### src/rtl/rv32i_forwarding_scoreboard.sv
`default_nettype none
// ============================================================================
//  Module   : rv32i_forwarding_scoreboard
//  Brief    : EX-stage operand bypass selection and hazard detection for
//             NUM_SRC operands across NUM_FWD_STAGES bypass stages, with a
//             per-register latency scoreboard for multi-cycle producers.
//             Optional stall-cycle statistics counter under the
//             RV32I_FWD_STATS_EN macro (adds output stall_cycles_o).
//  Revision : 1.0 - initial release
// ============================================================================
module rv32i_forwarding_scoreboard #(
    parameter  int NUM_SRC             = 2,
    parameter  int NUM_FWD_STAGES      = 2,
    parameter  int MAX_LATENCY         = 4,
    parameter  int PRIORITIZE_YOUNGEST = 1,
    localparam int SEL_W               = $clog2(NUM_FWD_STAGES + 1),
    localparam int LAT_W               = $clog2(MAX_LATENCY + 1)
) (
    input  logic                        clk_i,
    input  logic                        rst_ni,
    input  logic                        flush_i,
    input  logic [NUM_SRC*5-1:0]        ex_rs_addr_i,
    input  logic [NUM_SRC-1:0]          ex_rs_used_i,
    input  logic [NUM_FWD_STAGES*5-1:0] fwd_rd_addr_i,
    input  logic [NUM_FWD_STAGES-1:0]   fwd_regwrite_i,
    input  logic [NUM_FWD_STAGES-1:0]   fwd_data_ready_i,
    input  logic                        issue_valid_i,
    input  logic [4:0]                  issue_rd_addr_i,
    input  logic                        issue_regwrite_i,
    input  logic [LAT_W-1:0]            issue_latency_i,
    output logic [NUM_SRC*SEL_W-1:0]    forward_sel_o,
    output logic                        stall_o,
    output logic [31:0]                 sb_pending_o
`ifdef RV32I_FWD_STATS_EN
    ,
    output logic [31:0]                 stall_cycles_o
`endif
);

    localparam logic [LAT_W-1:0] c_MAX_LAT = LAT_W'(MAX_LATENCY);

    logic [NUM_SRC*NUM_FWD_STAGES-1:0] w_match;
    logic [NUM_SRC*SEL_W-1:0]          w_sel;
    logic [NUM_SRC-1:0]                w_data_haz;
    logic [NUM_SRC-1:0]                w_sb_haz;
    logic [31:0]                       w_pending;
    logic                              w_stall;
    logic                              w_issue;
    logic [LAT_W-1:0]                  w_issue_lat;

    // Per operand/stage match; an unused operand never matches, so its
    // select falls back to the register file and it raises no hazard.
    genvar k, s;
    generate
        for (k = 0; k < NUM_SRC; k++) begin : g_src
            for (s = 0; s < NUM_FWD_STAGES; s++) begin : g_stage
                assign w_match[k*NUM_FWD_STAGES+s] =
                    ex_rs_used_i[k] & fwd_regwrite_i[s] &
                    (fwd_rd_addr_i[s*5 +: 5] != 5'd0) &
                    (fwd_rd_addr_i[s*5 +: 5] == ex_rs_addr_i[k*5 +: 5]);
            end
            assign w_sb_haz[k] = ex_rs_used_i[k] & w_pending[ex_rs_addr_i[k*5 +: 5]];
        end
    endgenerate

    // Priority select: scan so the preferred stage is visited last and wins.
    always_comb begin
        w_sel      = '0;
        w_data_haz = '0;
        for (int q = 0; q < NUM_SRC; q++) begin
            for (int i = 0; i < NUM_FWD_STAGES; i++) begin
                if (PRIORITIZE_YOUNGEST != 0) begin
                    if (w_match[q*NUM_FWD_STAGES + (NUM_FWD_STAGES-1-i)]) begin
                        w_sel[q*SEL_W +: SEL_W] = SEL_W'(NUM_FWD_STAGES - i);
                        w_data_haz[q]           = ~fwd_data_ready_i[NUM_FWD_STAGES-1-i];
                    end
                end else begin
                    if (w_match[q*NUM_FWD_STAGES + i]) begin
                        w_sel[q*SEL_W +: SEL_W] = SEL_W'(i + 1);
                        w_data_haz[q]           = ~fwd_data_ready_i[i];
                    end
                end
            end
        end
    end

    assign w_stall       = (|w_data_haz) | (|w_sb_haz);
    assign forward_sel_o = w_sel;
    assign stall_o       = w_stall;

    // A stalled or flushed instruction never reaches the scoreboard.
    assign w_issue     = issue_valid_i & issue_regwrite_i & (issue_rd_addr_i != 5'd0)
                       & ~w_stall & ~flush_i;
    assign w_issue_lat = (issue_latency_i > c_MAX_LAT) ? c_MAX_LAT : issue_latency_i;

    // x0 is never written, so its counter does not exist.
    assign w_pending[0] = 1'b0;

    genvar r;
    generate
        for (r = 1; r < 32; r++) begin : g_sb
            logic [LAT_W-1:0] r_cnt;

            // Flush beats issue; a fresh issue beats the running countdown.
            always_ff @(posedge clk_i or negedge rst_ni) begin
                if (!rst_ni) begin
                    r_cnt <= '0;
                end else if (flush_i) begin
                    r_cnt <= '0;
                end else if (w_issue && (issue_rd_addr_i == 5'(r))) begin
                    r_cnt <= w_issue_lat;
                end else if (r_cnt != '0) begin
                    r_cnt <= r_cnt - LAT_W'(1);
                end
            end

            assign w_pending[r] = (r_cnt != '0);
        end
    endgenerate

    assign sb_pending_o = w_pending;

`ifdef RV32I_FWD_STATS_EN
    logic [31:0] r_stall_cycles;

    // Saturating count of stalled cycles; only reset clears it.
    always_ff @(posedge clk_i or negedge rst_ni) begin
        if (!rst_ni) begin
            r_stall_cycles <= '0;
        end else if (w_stall && (r_stall_cycles != 32'hFFFF_FFFF)) begin
            r_stall_cycles <= r_stall_cycles + 32'd1;
        end
    end

    assign stall_cycles_o = r_stall_cycles;
`endif

endmodule
`default_nettype wire

### config.mk
export PLATFORM = asap7
export DESIGN_NAME = rv32i_forwarding_scoreboard
export DESIGN_NICKNAME = d
export VERILOG_FILES = /design/src/rtl/rv32i_forwarding_scoreboard.sv
export SDC_FILE = /design/constraint.sdc
export NUM_CORES = 1
export LEC_CHECK = 0
export ABC_AREA = 1
export BUFFER_PORTS_ARGS = -buffer_cell BUFx2_ASAP7_75t_R
export CAP_MARGIN = 30
export CORE_ASPECT_RATIO = 0.7
export CORE_MARGIN = 0.5
export CORE_UTILIZATION = 60
export CORNER = TC
export DETAILED_ROUTE_END_ITERATION = 16
export HOLD_SLACK_MARGIN = 15.0
export PLACE_DENSITY = 0.9
export SETUP_SLACK_MARGIN = 10.0
export SLEW_MARGIN = 25
export SYNTH_ARGS = -nofsm -noshare
export SYNTH_HDL_FRONTEND = slang
export SYNTH_SLANG_ARGS = --single-unit
### constraint.sdc
# times in ps, capacitances in fF
create_clock -name clk_i -period 550 [get_ports clk_i]
set_clock_uncertainty 10 [all_clocks]
set_input_delay 27.5 -clock clk_i [delete_from_list [all_inputs] [get_ports clk_i]]
set_output_delay 27.5 -clock clk_i [all_outputs]
set_load 1 [all_outputs]
## Word-level counts from Yosys, hierarchy flattened

Cells that the tools add are included.

- Latch bits: 0
- Bits in writable memories: 0
- Memory bits (read-only): 0
- Flip-flop bits (word level): 93
- Word-level logic and storage cells: 327
- Output and inout bits: 37
- Input port bits: 39
- Memories: 0

- Bitwise operators: 23
- Reduce and logical (&&, ||, !) cells: 98
- Shift-type cells: 0
- $mul: 0
- Add/subtract/negate cells: 31
- Equal/unequal tests: 35
- Divide/modulo/power cells: 0
- $lt $le $gt $ge: 3
- Multiplexer cells: 106

Operators by type and width:

| operator | number |
|---|---|
| 2-to-1 mux 3 bit | 94 |
| nonzero test 3 bit | 62 |
| subtractor 3 x 1 -> 3 bit (second input constant) | 31 |
| equality test 5 bit (second input constant) | 16 |
| equality test 5 x 4 -> 1 bit (second input constant) | 8 |
| logical AND 1 bit | 31 |
| equality test 5 x 3 -> 1 bit (second input constant) | 4 |
| equality test 5 bit | 4 |
| AND 1 bit | 18 |
| nonzero test 5 bit | 3 |
| less-than comparator 5 x 6 -> 1 bit (second input constant) | 2 |
| binary-select mux 1 bit (select 5 bit) | 2 |
| equality test 5 x 2 -> 1 bit (second input constant) | 2 |
| 2-to-1 mux 2 bit | 4 |
| 2-to-1 mux 1 bit | 6 |
| equality test 5 x 1 -> 1 bit (second input constant) | 1 |
| inverter 1 bit | 4 |
| OR reduction 2 bit | 2 |
| greater-than comparator 3 bit (second input constant) | 1 |
| bitwise OR 1 bit | 1 |

## Longest topological paths before layout

Gate-level depths: netlist of run 1.

- Word-level depth: 13
- Mapped depth: 17

## Worst setup path before layout of run 1

OpenSTA, ideal clock, no wires.

- Path type: register to register
- From: register g_sb[24].r_cnt[0]
- To: register g_sb[12].r_cnt[0]
- Clock period less this slack: 374.7 ps
- Buffers on the path: 3
- Library setup time: 22.3 ps
- Data required time: 517.7 ps
- Slack: 175.3 ps
- Arrival: 342.4 ps
- Cell stages (with the launch flop): 17
- Cell sequence: DFFASRHQNx1 NAND2x1 OR2x2 BUFx2 NAND2x1 INVx1 NOR2x1 AOI21x1 NAND2x1 NAND2x1 NAND2x1 NAND3x2 BUFx6f BUFx6f OAI21x1 NAND2x1 NOR2x1

- Longest elaborated chain between the ends: 12

RTL lines:

| element | line | text |
|---|---|---|
| start: declaration | 102 | `logic [LAT_W-1:0] r_cnt;` |
| start signal: assignment | 111 | `r_cnt <= w_issue_lat;` |
| start signal: assignment | 113 | `r_cnt <= r_cnt - LAT_W'(1);` |
| nonzero test 3 bit * | 117 | `assign w_pending[r] = (r_cnt != '0);` |
| net sb_pending_o[24] | 33 | `output logic [31:0] sb_pending_o` |
| binary-select mux 1 bit (select 5 bit) | 62 | `assign w_sb_haz[k] = ex_rs_used_i[k] & w_pending[ex_rs_addr_i[k*5 +: 5]];` |
| 2-to-1 mux 1 bit (implied by the code) | 62 |  |
| AND 1 bit | 62 |  |
| OR reduction 2 bit * | 87 | `assign w_stall = (\|w_data_haz) \| (\|w_sb_haz);` |
| bitwise OR 1 bit * | 87 |  |
| inverter 1 bit * | 93 | `& ~w_stall & ~flush_i;` |
| AND 1 bit * (2 in a row) | 93 |  |
| logical AND 1 bit * | 110 | `end else if (w_issue && (issue_rd_addr_i == 5'(r))) begin` |
| 2-to-1 mux 3 bit | 110 |  |
| 2-to-1 mux 3 bit | 108 | `end else if (flush_i) begin` |
| end signal: assignment | 111 |  |
| end signal: assignment | 113 |  |
| end: declaration | 102 |  |

Mark *: on every way through the listed nets, which the timed path passes. The rest lies on a longest branch. The select of a mux whose other input is x is not followed.
A chain may end at the register's enable or synchronous reset.

## Worst setup path in the final report of run 1

- From: register g_sb[28].r_cnt[0]
- To: register g_sb[9].r_cnt[0]

- Longest elaborated chain between the ends: 12

RTL lines:

| element | line |
|---|---|
| start: declaration | 102 |
| start signal: assignment | 111 |
| start signal: assignment | 113 |
| nonzero test 3 bit * | 117 |
| binary-select mux 1 bit (select 5 bit) | 62 |
| 2-to-1 mux 1 bit (implied by the code) | 62 |
| AND 1 bit | 62 |
| OR reduction 2 bit * | 87 |
| bitwise OR 1 bit * | 87 |
| inverter 1 bit * | 93 |
| AND 1 bit * (2 in a row) | 93 |
| logical AND 1 bit * | 110 |
| 2-to-1 mux 3 bit | 110 |
| 2-to-1 mux 3 bit | 108 |
| end signal: assignment | 111 |
| end signal: assignment | 113 |
| end: declaration | 102 |

Mark *: on every way between the ends. The rest lies on a longest branch, timed or not. The select of a mux whose other input is x is not followed.

==> summary.md, run 1 <==
| Metric | Value |
|---|---|
| Setup tns final | `0 ps` |
| M3 WL | `1414 um` |
| Critical path endpoint category | `flip-flop` |
| Worst Hold End | `g_sb[24].r_cnt[1]$_DFFE_PN0P_` |
| TritonRoute pass-1 iters | `4` |
| Worst-Margin Slew | `192.0 ps` |
| Syn Area/Cell | `0.1221 um2` |
| FF-to-FF End | `g_sb[9].r_cnt[0]$_DFFE_PN0P_` |
| Die area | `273.7 um2` |
| H-tree levels | `3` |
| Mapped Cells | `1185` |
| CTS tree | `done` |
| CTS max path bufs | `2` |
| Initial DRC count | `216` |
| Min-delay worst type | `input port to flip-flop` |
| M2 WL | `1048 um` |
| Status | `finished, final reports clean` |
| WL M4 | `519 um` |
| Biggest regs | `g_sb.r_cnt: 93 flops` |
| Power per cell area | `10670 nW/um2` |
| Reg clk slew, reported paths | `29 ps` |
| Worst-Skew Late Latency | `70 ps` |
| FILL cells | `1204` |
| Core region area | `235.0 um2` |
| Most common cell after layout, fill and taps aside | `NOR2x1` |
| Wire per inst | `2.119 um` |
| R2r worst-path depth | `15` |
| Worst setup margin | `86.13 ps` |
| Cts hold-fix bufs | `9` |
| Wire length of the first global-routing pass | `4783 um` |
| Comb pwr share | `70.7%` |
| Largest net degree at the start of global routing | `55` |
| Cell Count Post-Placement | `1404` |
| Yosys top cell by area | `DFFASRHQNx1` |
| Worst Path Max Fanout | `50` |
| R2R Setup Slk | `86 ps` |
| Slew Limit Fails | `0` |
| Port Buf Inserts | `74` |
| Total grt overflow | `0` |
| Vias in the first global route | `9412` |
| Crit Path Category | `flip-flop to flip-flop` |
| Pleak | `97.83 nW` |
| Non-Filler Instances | `1429` |
| Top cell type's share of synthesized area | `24.36%` |
| RR Startpoint | `g_sb[28].r_cnt[0]$_DFFE_PN0P_` |
| Placer Congestion | `0.6393` |
| Commonest cells after routing, fill and taps aside | `NOR2x1 (224), NAND2x1 (159), INVx1 (151)` |
| Remaining routing DRC violations | `0` |
| Hold Crit Depth | `7` |
| Seq pwr share | `21.8%` |
| Sequential area share after synthesis | `24.36%` |
| Final nets | `1369` |
| Tcrit/Tclk final | `84.34%` |
| Clock power frac | `7.6%` |
| Max Cap Viol | `0` |
| Largest reg by FF count | `g_sb.r_cnt` |
| Post-Syn Area | `144.7 um2` |
| Multi-input gate area | `96.61 um2` |
| Critical Path AT | `515 ps` |
| P_int | `0.8611 mW` |
| I/O pin count | `76` |
| Synth cell types | `31` |
| Register Area | `35.25 um2` |
| Detailed-route via count | `10430` |
| Worst vdd ir | `2.776 mV` |
| Total Routing Usage GR | `13.70%` |
| Root Driver | `BUFx4` |
| WHS | `26.70 ps` |
| Sink Count | `93` |
| Post-route ant nets | `0` |
| Mean number of vias per cell | `7.297` |
| Fraction of layout cells with a size suffix above 1 | `17.68%` |
| Post-CTS setup buffers | `0` |
| Seq cells post-synth | `93` |
| Sw power | `0.8076 mW` |
| Worst Min Path Start | `issue_latency_i[2]` |
| Largest cells by area after synthesis | `DFFASRHQNx1 (24%), NOR2x1 (14%), OAI21x1 (11%), NAND2x1 (9.6%), NAND3x1 (8.2%)` |
| Max reg flops | `93` |
| Yosys warning count | `1` |
| Total wire length | `3028 um` |
| Clock buffer count from CTS | `9` |
| Setup-failing EPs final | `0` |
| RSZ-0062 raised after global routing | `false` |
| Fin util | `66.53%` |
| Sw frac | `48.39%` |
| Post-route minimum period | `463.9 ps` |
| Worst slack, placed | `83.72 ps` |
| Num rows | `47` |
| Slew margin rel. | `40.01%` |
| Initial Utilization | `61.57%` |
| Chip Height | `13.99 um` |
| Final hold viol count | `0` |
| Die W | `19.56 um` |
| Setup crit start kind | `flip-flop` |
| Max frequency | `2.156 GHz` |
| Asr flop ratio synth | `100.0%` |
| Most used DFF post-synth | `DFFASRHQNx1` |
| Post-detail-place hpwl | `2322 um` |
| Number of gates resized after cts | `0` |
| Area grow syn2layout | `8.060%` |
| CP required | `601 ps` |
| Ant diodes | `0` |
final cells by class:
type,count,area share [%]
Clock buffer,13,0.9883
Clock inverter,3,0.3263
Inverter,163,4.727
Multi-Input combinational cell,872,61.78
Sequential cell,93,22.54
Tap cell,94,1.753
Tie cell,94,2.629
Timing Repair Buffer,97,5.258
critical path: stages (launching register included):
cell and delay [ps]:
DFFASRHQNx1 74, NAND2x1 28, NOR2x1 23, INVx1 28, NAND2x1 15, NAND2x1 19, INVx1 12, NAND2x1 17
AOI21x1 14, NAND2x1 14, AOI21x1 21, NAND3x2 23, BUFx6f 38, NOR2x1 32, OAI21x1 28, NOR2x1 21
through the flow:
| step | power [mW] | instance area (um2) |
|---|---|---|
| 3_3_place_gp | 1.523 | 152.7 |
| 3_5_place_dp | 1.540 | 153.7 |
| 6_report | 1.669 | 156.4 |
| 2_1_floorplan | 1.360 | 148.7 |
| 4_1_cts | 1.668 | 156.4 |
| 5_1_grt | 1.735 | 156.4 |
cell usage after synthesis (2+ instances only):
cell type	count
AO21x1	5
XOR2x2	66
AND3x1	19
BUFx6f	12
NOR2x2	5
OR2x2	5
INVx4	2
INVx3	2
AND2x2	22
OR3x1	32
BUFx2	25
INVx1	153
OA21x2	3
AOI21x1	66
OAI21x1	142
AOI22x1	2
NAND2x1	159
XNOR2x2	8
INVx2	6
BUFx3	14
BUFx4f	3
DFFASRHQNx1	93
NOR3x1	37
NOR2x1	224
NAND3x1	74
worst max path at each step:
| stage | from | endpoint | slack [ps] | cells after the start |
|---|---|---|---|---|
| global route | g_sb[28].r_cnt[0]$_DFFE_PN0P_ | g_sb[9].r_cnt[0]$_DFFE_PN0P_ | 69 | 15 |
| global placement | ex_rs_addr_i[5] | g_sb[29].r_cnt[1]$_DFFE_PN0P_ | 91 | 15 |
| finish | g_sb[28].r_cnt[0]$_DFFE_PN0P_ | g_sb[9].r_cnt[0]$_DFFE_PN0P_ | 86 | 15 |
| detailed placement | ex_rs_addr_i[0] | g_sb[31].r_cnt[0]$_DFFE_PN0P_ | 84 | 16 |
| floorplan | g_sb[24].r_cnt[0]$_DFFE_PN0P_ | g_sb[12].r_cnt[0]$_DFFE_PN0P_ | 175 | 16 |
| CTS | g_sb[28].r_cnt[0]$_DFFE_PN0P_ | g_sb[9].r_cnt[0]$_DFFE_PN0P_ | 100 | 15 |
power by group through the flow:
stage / clock (mW) / combinational [mW] / sequential (mW)
detailed placement: 0 / 1.17 / 0.369
CTS: 0.126 / 1.18 / 0.363
global placement: 0 / 1.16 / 0.365
finish: 0.126 / 1.18 / 0.363
global route: 0.132 / 1.23 / 0.369
floorplan: 0 / 1.00 / 0.360
per-layer routing:
layer / part of all wire (%) / track usage [%]
M2: 35 / 35.05
M3: 47 / 26.36
M4: 17 / 3.591
M5: 1.5 / 1.982
M6: 0 / 0
M7: 0 / 0
cells by family (layout without fill, tap and decap cells):
kind of cell | count (synthesis) | after routing | synth area share, %
simple gates | 579 | 579 | 40.97
compound gates | 219 | 219 | 17.58
other cells | 2 | 94 | 0.06045
buf+inv | 218 | 276 | 8.825
flops | 93 | 93 | 24.36
xor+xnor | 74 | 74 | 8.201
(Power assumes the default switching activity.)
==> inputs of run 2 (changes only) <==
==> constraint.sdc (replaced) <==
# times in ps, capacitances in fF
create_clock -name clk_i -period 430 [get_ports clk_i]
set_clock_uncertainty 10 [all_clocks]
set_input_delay 21.5 -clock clk_i [delete_from_list [all_inputs] [get_ports clk_i]]
set_output_delay 21.5 -clock clk_i [all_outputs]
set_load 1 [all_outputs]
==> summary.md, run 2 (same netlist as run 1, synthesis figures left out) <==
| Metric | Value |
|---|---|
| Sw frac | `48.38%` |
| Initial Utilization | `61.57%` |
| Post-route ant nets | `0` |
| Seq pwr share | `21.6%` |
| Largest reg by FF count | `g_sb.r_cnt` |
| Setup-failing EPs final | `0` |
| Worst setup margin | `7.873 ps` |
| RSZ-0062 raised after global routing | `true` |
| Crit Path Category | `flip-flop to flip-flop` |
| RR Startpoint | `g_sb[14].r_cnt[0]$_DFFE_PN0P_` |
| Remaining routing DRC violations | `0` |
| Tcrit/Tclk final | `98.17%` |
| Setup crit start kind | `flip-flop` |
| Area grow syn2layout | `10.14%` |
| H-tree levels | `3` |
| Max frequency | `2.369 GHz` |
| Post-route minimum period | `422.1 ps` |
| Chip Height | `13.99 um` |
| Total grt overflow | `0` |
| Crit path buffers/inverters | `1` |
| Sink Count | `93` |
| Clock power frac | `7.2%` |
| Worst-Skew Late Latency | `70 ps` |
| Max stage delay cell, worst path | `DFFASRHQNx1` |
| Total wire length | `3093 um` |
| Max Cap Viol | `0` |
| Worst-Margin Slew | `197.6 ps` |
| Wire per inst | `2.120 um` |
| Non-Filler Instances | `1459` |
| TritonRoute pass-1 iters | `4` |
| Root Driver | `BUFx4` |
| Most common cell after layout, fill and taps aside | `NOR2x1` |
| Slew margin rel. | `38.23%` |
| Critical path endpoint category | `flip-flop` |
| Ant diodes | `0` |
| Die area | `273.7 um2` |
| Worst vdd ir | `3.945 mV` |
| Total Routing Usage GR | `14.09%` |
| Power per cell area | `13410 nW/um2` |
| CP delay by family, top | `simple AND/OR/NAND/NOR gates` |
| Commonest cells after routing, fill and taps aside | `NOR2x1 (224), NAND2x1 (159), INVx1 (151)` |
| Pleak | `103.1 nW` |
| Reg clk slew, reported paths | `32 ps` |
| FF-to-FF End | `g_sb[29].r_cnt[0]$_DFFE_PN0P_` |
| Slew Limit Fails | `0` |
| Worst Path Max Fanout | `39` |
| I/O pin count | `76` |
| Sw power | `1.034 mW` |
| Status | `finished, final reports clean` |
| Mean number of vias per cell | `7.291` |
| Largest net degree at the start of global routing | `58` |
| CP required | `470 ps` |
| CP peak stage delay | `75 ps` |
| Comb pwr share | `71.2%` |
| Num rows | `47` |
| Detailed-route via count | `10640` |
| Fraction of layout cells with a size suffix above 1 | `19.63%` |
| R2r worst-path depth | `13` |
| Clock buffer count from CTS | `9` |
| Max reg flops | `93` |
| Die W | `19.56 um` |
| Worst path cell trace | `NAND2x1 > NOR2x1 > NAND2x1 > AND3x1 > NOR2x1 > NOR2x1 > OAI21x1 > NOR2x1 > NOR3x1 > BUFx24 > NAND3x1 > NAND2x1 > NOR2x1` |
| Initial DRC count | `272` |
| CTS max path bufs | `2` |
| Worst slack, placed | `23.50 ps` |
| Cell Count Post-Placement | `1430` |
| GRT M4 Usage | `3.960%` |
| Layer with the highest usage | `M2` |
| Final nets | `1399` |
| Most frequent CP cell | `NOR2x1` |
| Biggest regs | `g_sb.r_cnt: 93 flops` |
| Stages on the worst setup path | `13` |
| Critical Path AT | `463 ps` |
| Final hold viol count | `0` |
| Vias in the first global route | `9694` |
| M3 Track Usage GR | `27.59%` |
| Port Buf Inserts | `74` |
| Core region area | `235.0 um2` |
| Placer Congestion | `0.6453` |
| CTS tree | `done` |
| P_int | `1.103 mW` |
| Setup tns final | `0 ps` |
| Min-delay worst type | `input port to async pin` |
| Post-detail-place hpwl | `2386 um` |
| Wire length of the first global-routing pass | `4888 um` |
| Total chip power | `2.137 mW` |
| M2 usage | `35.39%` |
| R2R Setup Slk | `8 ps` |
## run 2: layout make-up
cell class              count  area (um2)
flip-flops and latches     93       35.25
fillers                  1135       75.66
tie cells                  94       4.112
repair buffers            127       11.11
multi-input cells         872       96.87
clock buffers              11       1.166
clock inverters             5      0.7436
inverters                 163       7.392
well taps                  94       2.741
## run 2: how the worst max path moves through the flow
stage / slack, ps / start / to
floorplan: 55 / g_sb[24].r_cnt[0]$_DFFE_PN0P_ / g_sb[12].r_cnt[0]$_DFFE_PN0P_
global placement: 26 / ex_rs_addr_i[1] / g_sb[21].r_cnt[1]$_DFFE_PN0P_
detailed placement: 23 / g_sb[28].r_cnt[0]$_DFFE_PN0P_ / g_sb[26].r_cnt[1]$_DFFE_PN0P_
CTS: 16 / g_sb[28].r_cnt[0]$_DFFE_PN0P_ / g_sb[26].r_cnt[1]$_DFFE_PN0P_
global route: 5 / g_sb[28].r_cnt[0]$_DFFE_PN0P_ / g_sb[21].r_cnt[2]$_DFFE_PN0P_
finish: 8 / g_sb[14].r_cnt[0]$_DFFE_PN0P_ / g_sb[29].r_cnt[0]$_DFFE_PN0P_
## run 2: power by group through the flow
stage / logic (mW) / registers (mW) / clock network, mW
floorplan: 1.28 / 0.460 / 0
global placement: 1.48 / 0.466 / 0
detailed placement: 1.50 / 0.471 / 0
CTS: 1.51 / 0.462 / 0.154
global route: 1.59 / 0.469 / 0.161
finish: 1.52 / 0.461 / 0.154
## run 2: worst min-delay path, delay by kind of cell
kind	cells	cell delay, ps
buffers and inverters	6	112
## run 2: layer usage
metal	vias up	wire length [um]
M3	888	1445
M7	-	0
M5	4	48
M4	69	561
M2	5700	1034
M1	3976	-
M6	0	3
## run 2: timing repair
action	in CTS	in global routing
hold buffers	10	0
hold endpoints to repair	59	0
setup endpoints to repair	0	69
resized for setup	0	10
setup buffers	0	3
## run 2: stage by stage
step | hold slack [ps] | area [um2] | util, %
3_5_place_dp | 45.60 | 155.9 | 66.35
5_1_grt | 18.48 | 159.4 | 67.81
3_3_place_gp | 46.44 | 155.5 | 66.16
6_report | 17.69 | 159.4 | 67.81
2_1_floorplan | -9.663 | 148.7 | -
4_1_cts | 19.88 | 158.6 | 67.47
==> inputs of run 3 (changes only) <==
--- a/config.mk
+++ b/config.mk
@@ -10,11 +10,11 @@
 export CAP_MARGIN = 30
 export CORE_ASPECT_RATIO = 0.7
 export CORE_MARGIN = 0.5
-export CORE_UTILIZATION = 60
+export CORE_UTILIZATION = 43
 export CORNER = TC
 export DETAILED_ROUTE_END_ITERATION = 16
 export HOLD_SLACK_MARGIN = 15.0
-export PLACE_DENSITY = 0.9
+export PLACE_DENSITY = 0.71
 export SETUP_SLACK_MARGIN = 10.0
 export SLEW_MARGIN = 25
 export SYNTH_ARGS = -nofsm -noshare
==> summary.md, run 3 (same netlist as run 1, synthesis figures left out) <==
| Metric | Value |
|---|---|
| Sink Count | `93` |
| Slew margin rel. | `30.35%` |
| Min-delay worst type | `input port to async pin` |
| Multi-input gate area | `98.24 um2` |
| Largest reg by FF count | `g_sb.r_cnt` |
| Initial DRC count | `116` |
| Total grt overflow | `0` |
| Reg clk slew, reported paths | `20 ps` |
| I/O pin count | `76` |
| Crit Path Category | `flip-flop to flip-flop` |
| Worst-Skew Late Latency | `58 ps` |
| Commonest cells after routing, fill and taps aside | `NOR2x1 (223), NAND2x1 (159), INVx1 (150)` |
| Slew Limit Fails | `0` |
| Setup tns final | `0 ps` |
| Max Cap Viol | `0` |
| Detailed-route via count | `10700` |
| Remaining routing DRC violations | `0` |
| Power per cell area | `13570 nW/um2` |
| Ant diodes | `0` |
| Die W | `22.93 um` |
| Clock buffer count from CTS | `9` |
| Max frequency | `2.388 GHz` |
| Pleak | `108.9 nW` |
| Post-detail-place hpwl | `2481 um` |
| Worst Path Max Fanout | `29` |
| Critical Path AT | `446 ps` |
| H-tree levels | `3` |
| Port Buf Inserts | `74` |
| Mean number of vias per cell | `7.256` |
| Status | `finished, final reports clean` |
| Biggest regs | `g_sb.r_cnt: 93 flops` |
| Tcrit/Tclk final | `97.38%` |
| Total wire length | `3375 um` |
| M3 WL | `1485 um` |
| Max stage delay cell, worst path | `DFFASRHQNx1` |
| Fin util | `49.33%` |
| Chip Height | `16.35 um` |
| Register Area | `35.25 um2` |
| Post-route minimum period | `418.7 ps` |
| Setup crit start kind | `flip-flop` |
| Placer Congestion | `0.5964` |
| Worst vdd ir | `4.039 mV` |
| CTS tree | `done` |
| CP peak stage delay | `71 ps` |
| Wire length of the first global-routing pass | `5058 um` |
| Core region area | `330.7 um2` |
| Die area | `374.8 um2` |
| Initial Utilization | `43.77%` |
| Setup-failing EPs final | `0` |
| Most common cell after layout, fill and taps aside | `NOR2x1` |
| Total Routing Usage GR | `10.79%` |
| TritonRoute pass-1 iters | `4` |
| Max reg flops | `93` |
| CP required | `458 ps` |
| WL M4 | `445 um` |
| Final hold viol count | `0` |
| Vias in the first global route | `9373` |
| Largest net degree at the start of global routing | `58` |
| M2 WL | `1405 um` |
| Post-route ant nets | `0` |
| FILL cells | `1699` |
| Wire per inst | `2.290 um` |
| Worst-Margin Slew | `222.9 ps` |
| Root Driver | `BUFx8` |
| Final nets | `1396` |
| Uppermost layer routed | `M5` |
| Num rows | `56` |
| Fraction of layout cells with a size suffix above 1 | `20.34%` |
| CTS max path bufs | `2` |
| RSZ-0062 raised after global routing | `true` |
| Worst path cell trace | `NAND2x1 > NOR2x2 > NOR2x1 > NOR2x1 > AOI21x1 > INVx1 > NOR2x1 > NOR2x1 > OAI21x1 > NOR3x2 > BUFx24 > AOI21x1 > NOR2x1 > NOR2x1` |
| Area grow syn2layout | `12.70%` |
| Critical path endpoint category | `flip-flop` |
| Most frequent CP cell | `NOR2x1` |
==> run 3: cell count changes in the layout (fill, tap and decap cells not counted), moves of 2 or more <==
cell     previous run  this run
BUFx4               9         1
BUFx16f             0         3
NAND3x2             3        12
INVx4               4         2
BUFx6f              9         6
BUFx2              83        76
BUFx8               1        15
NAND3x1            72        63
==> run 3: report_power, final <==
group	switching [mW]	total [mW]	internal (mW)	leakage (nW)
Sequential	0.0922	0.465	0.373	14.1
Combinational	0.857	1.54	0.687	91.3
Clock	0.0983	0.205	0.107	3.48
Total	1.05	2.21	1.17	109
==> run 3: metal layers <==
layer / up-vias / global-route usage, %
M7: - / 0
M2: 5963 / 28.84
M1: 3960 / -
M5: 0 / 1.299
M4: 43 / 2.979
M3: 730 / 19.65
M6: 0 / 0
==> run 3: final cells by class <==
| cell class | count | share of cell area [%] |
|---|---|---|
| multi-input cells | 872 | 60.23 |
| repair buffers | 124 | 7.375 |
| tie cells | 94 | 2.521 |
| clock buffers | 13 | 1.394 |
| well taps | 112 | 2.002 |
| inverters | 163 | 4.541 |
| flip-flops and latches | 93 | 21.61 |
| clock inverters | 3 | 0.3218 |
==> run 3: worst paths after layout <==
kind / slack (ps) / cells after the start / start / end
setup / recovery: 11 / 14 / g_sb[17].r_cnt[0]$_DFFE_PN0P_ / g_sb[12].r_cnt[2]$_DFFE_PN0P_
hold / removal: 20 / 5 / rst_ni / g_sb[11].r_cnt[1]$_DFFE_PN0P_
setup reg to reg: 11 / 14 / g_sb[17].r_cnt[0]$_DFFE_PN0P_ / g_sb[12].r_cnt[2]$_DFFE_PN0P_
hold reg to reg: 82 / 4 / g_sb[21].r_cnt[0]$_DFFE_PN0P_ / g_sb[21].r_cnt[0]$_DFFE_PN0P_
max in group asynchronous: 336 / 5 / rst_ni / g_sb[22].r_cnt[1]$_DFFE_PN0P_
min in group clk_i: 55 / 5 / flush_i / g_sb[22].r_cnt[2]$_DFFE_PN0P_
==> run 3: what timing repair did <==
action | in CTS | in global routing
hold buffers | 4 | 0
setup buffers | 0 | 9
gates cloned | 0 | 4
endpoints found under the setup margin | 9 | 93
endpoints found under the hold margin | 52 | 0
pin swaps | 0 | 10
==> run 3: stage by stage <==
step	hold slack (ps)	area [um2]	setup slack [ps]	instances	total power, mW
2_1_floorplan	-9.663	148.7	55.27	1277	1.739
3_3_place_gp	38.75	155.9	11.59	1441	1.973
3_5_place_dp	38.80	155.9	10.93	1441	1.984
4_1_cts	24.23	159.1	12.64	1461	2.194
5_1_grt	23.43	163.1	6.185	1474	2.306
6_report	19.76	163.1	11.25	1474	2.214
==> run 3: worst max-delay path: cells and delay by family, from the launching register on <==
kind	cells	cell delay, ps
and+or+nand+nor	9	170
DFF	1	71
buffers and inverters	2	52
AOI/OAI and AO/OA	3	69
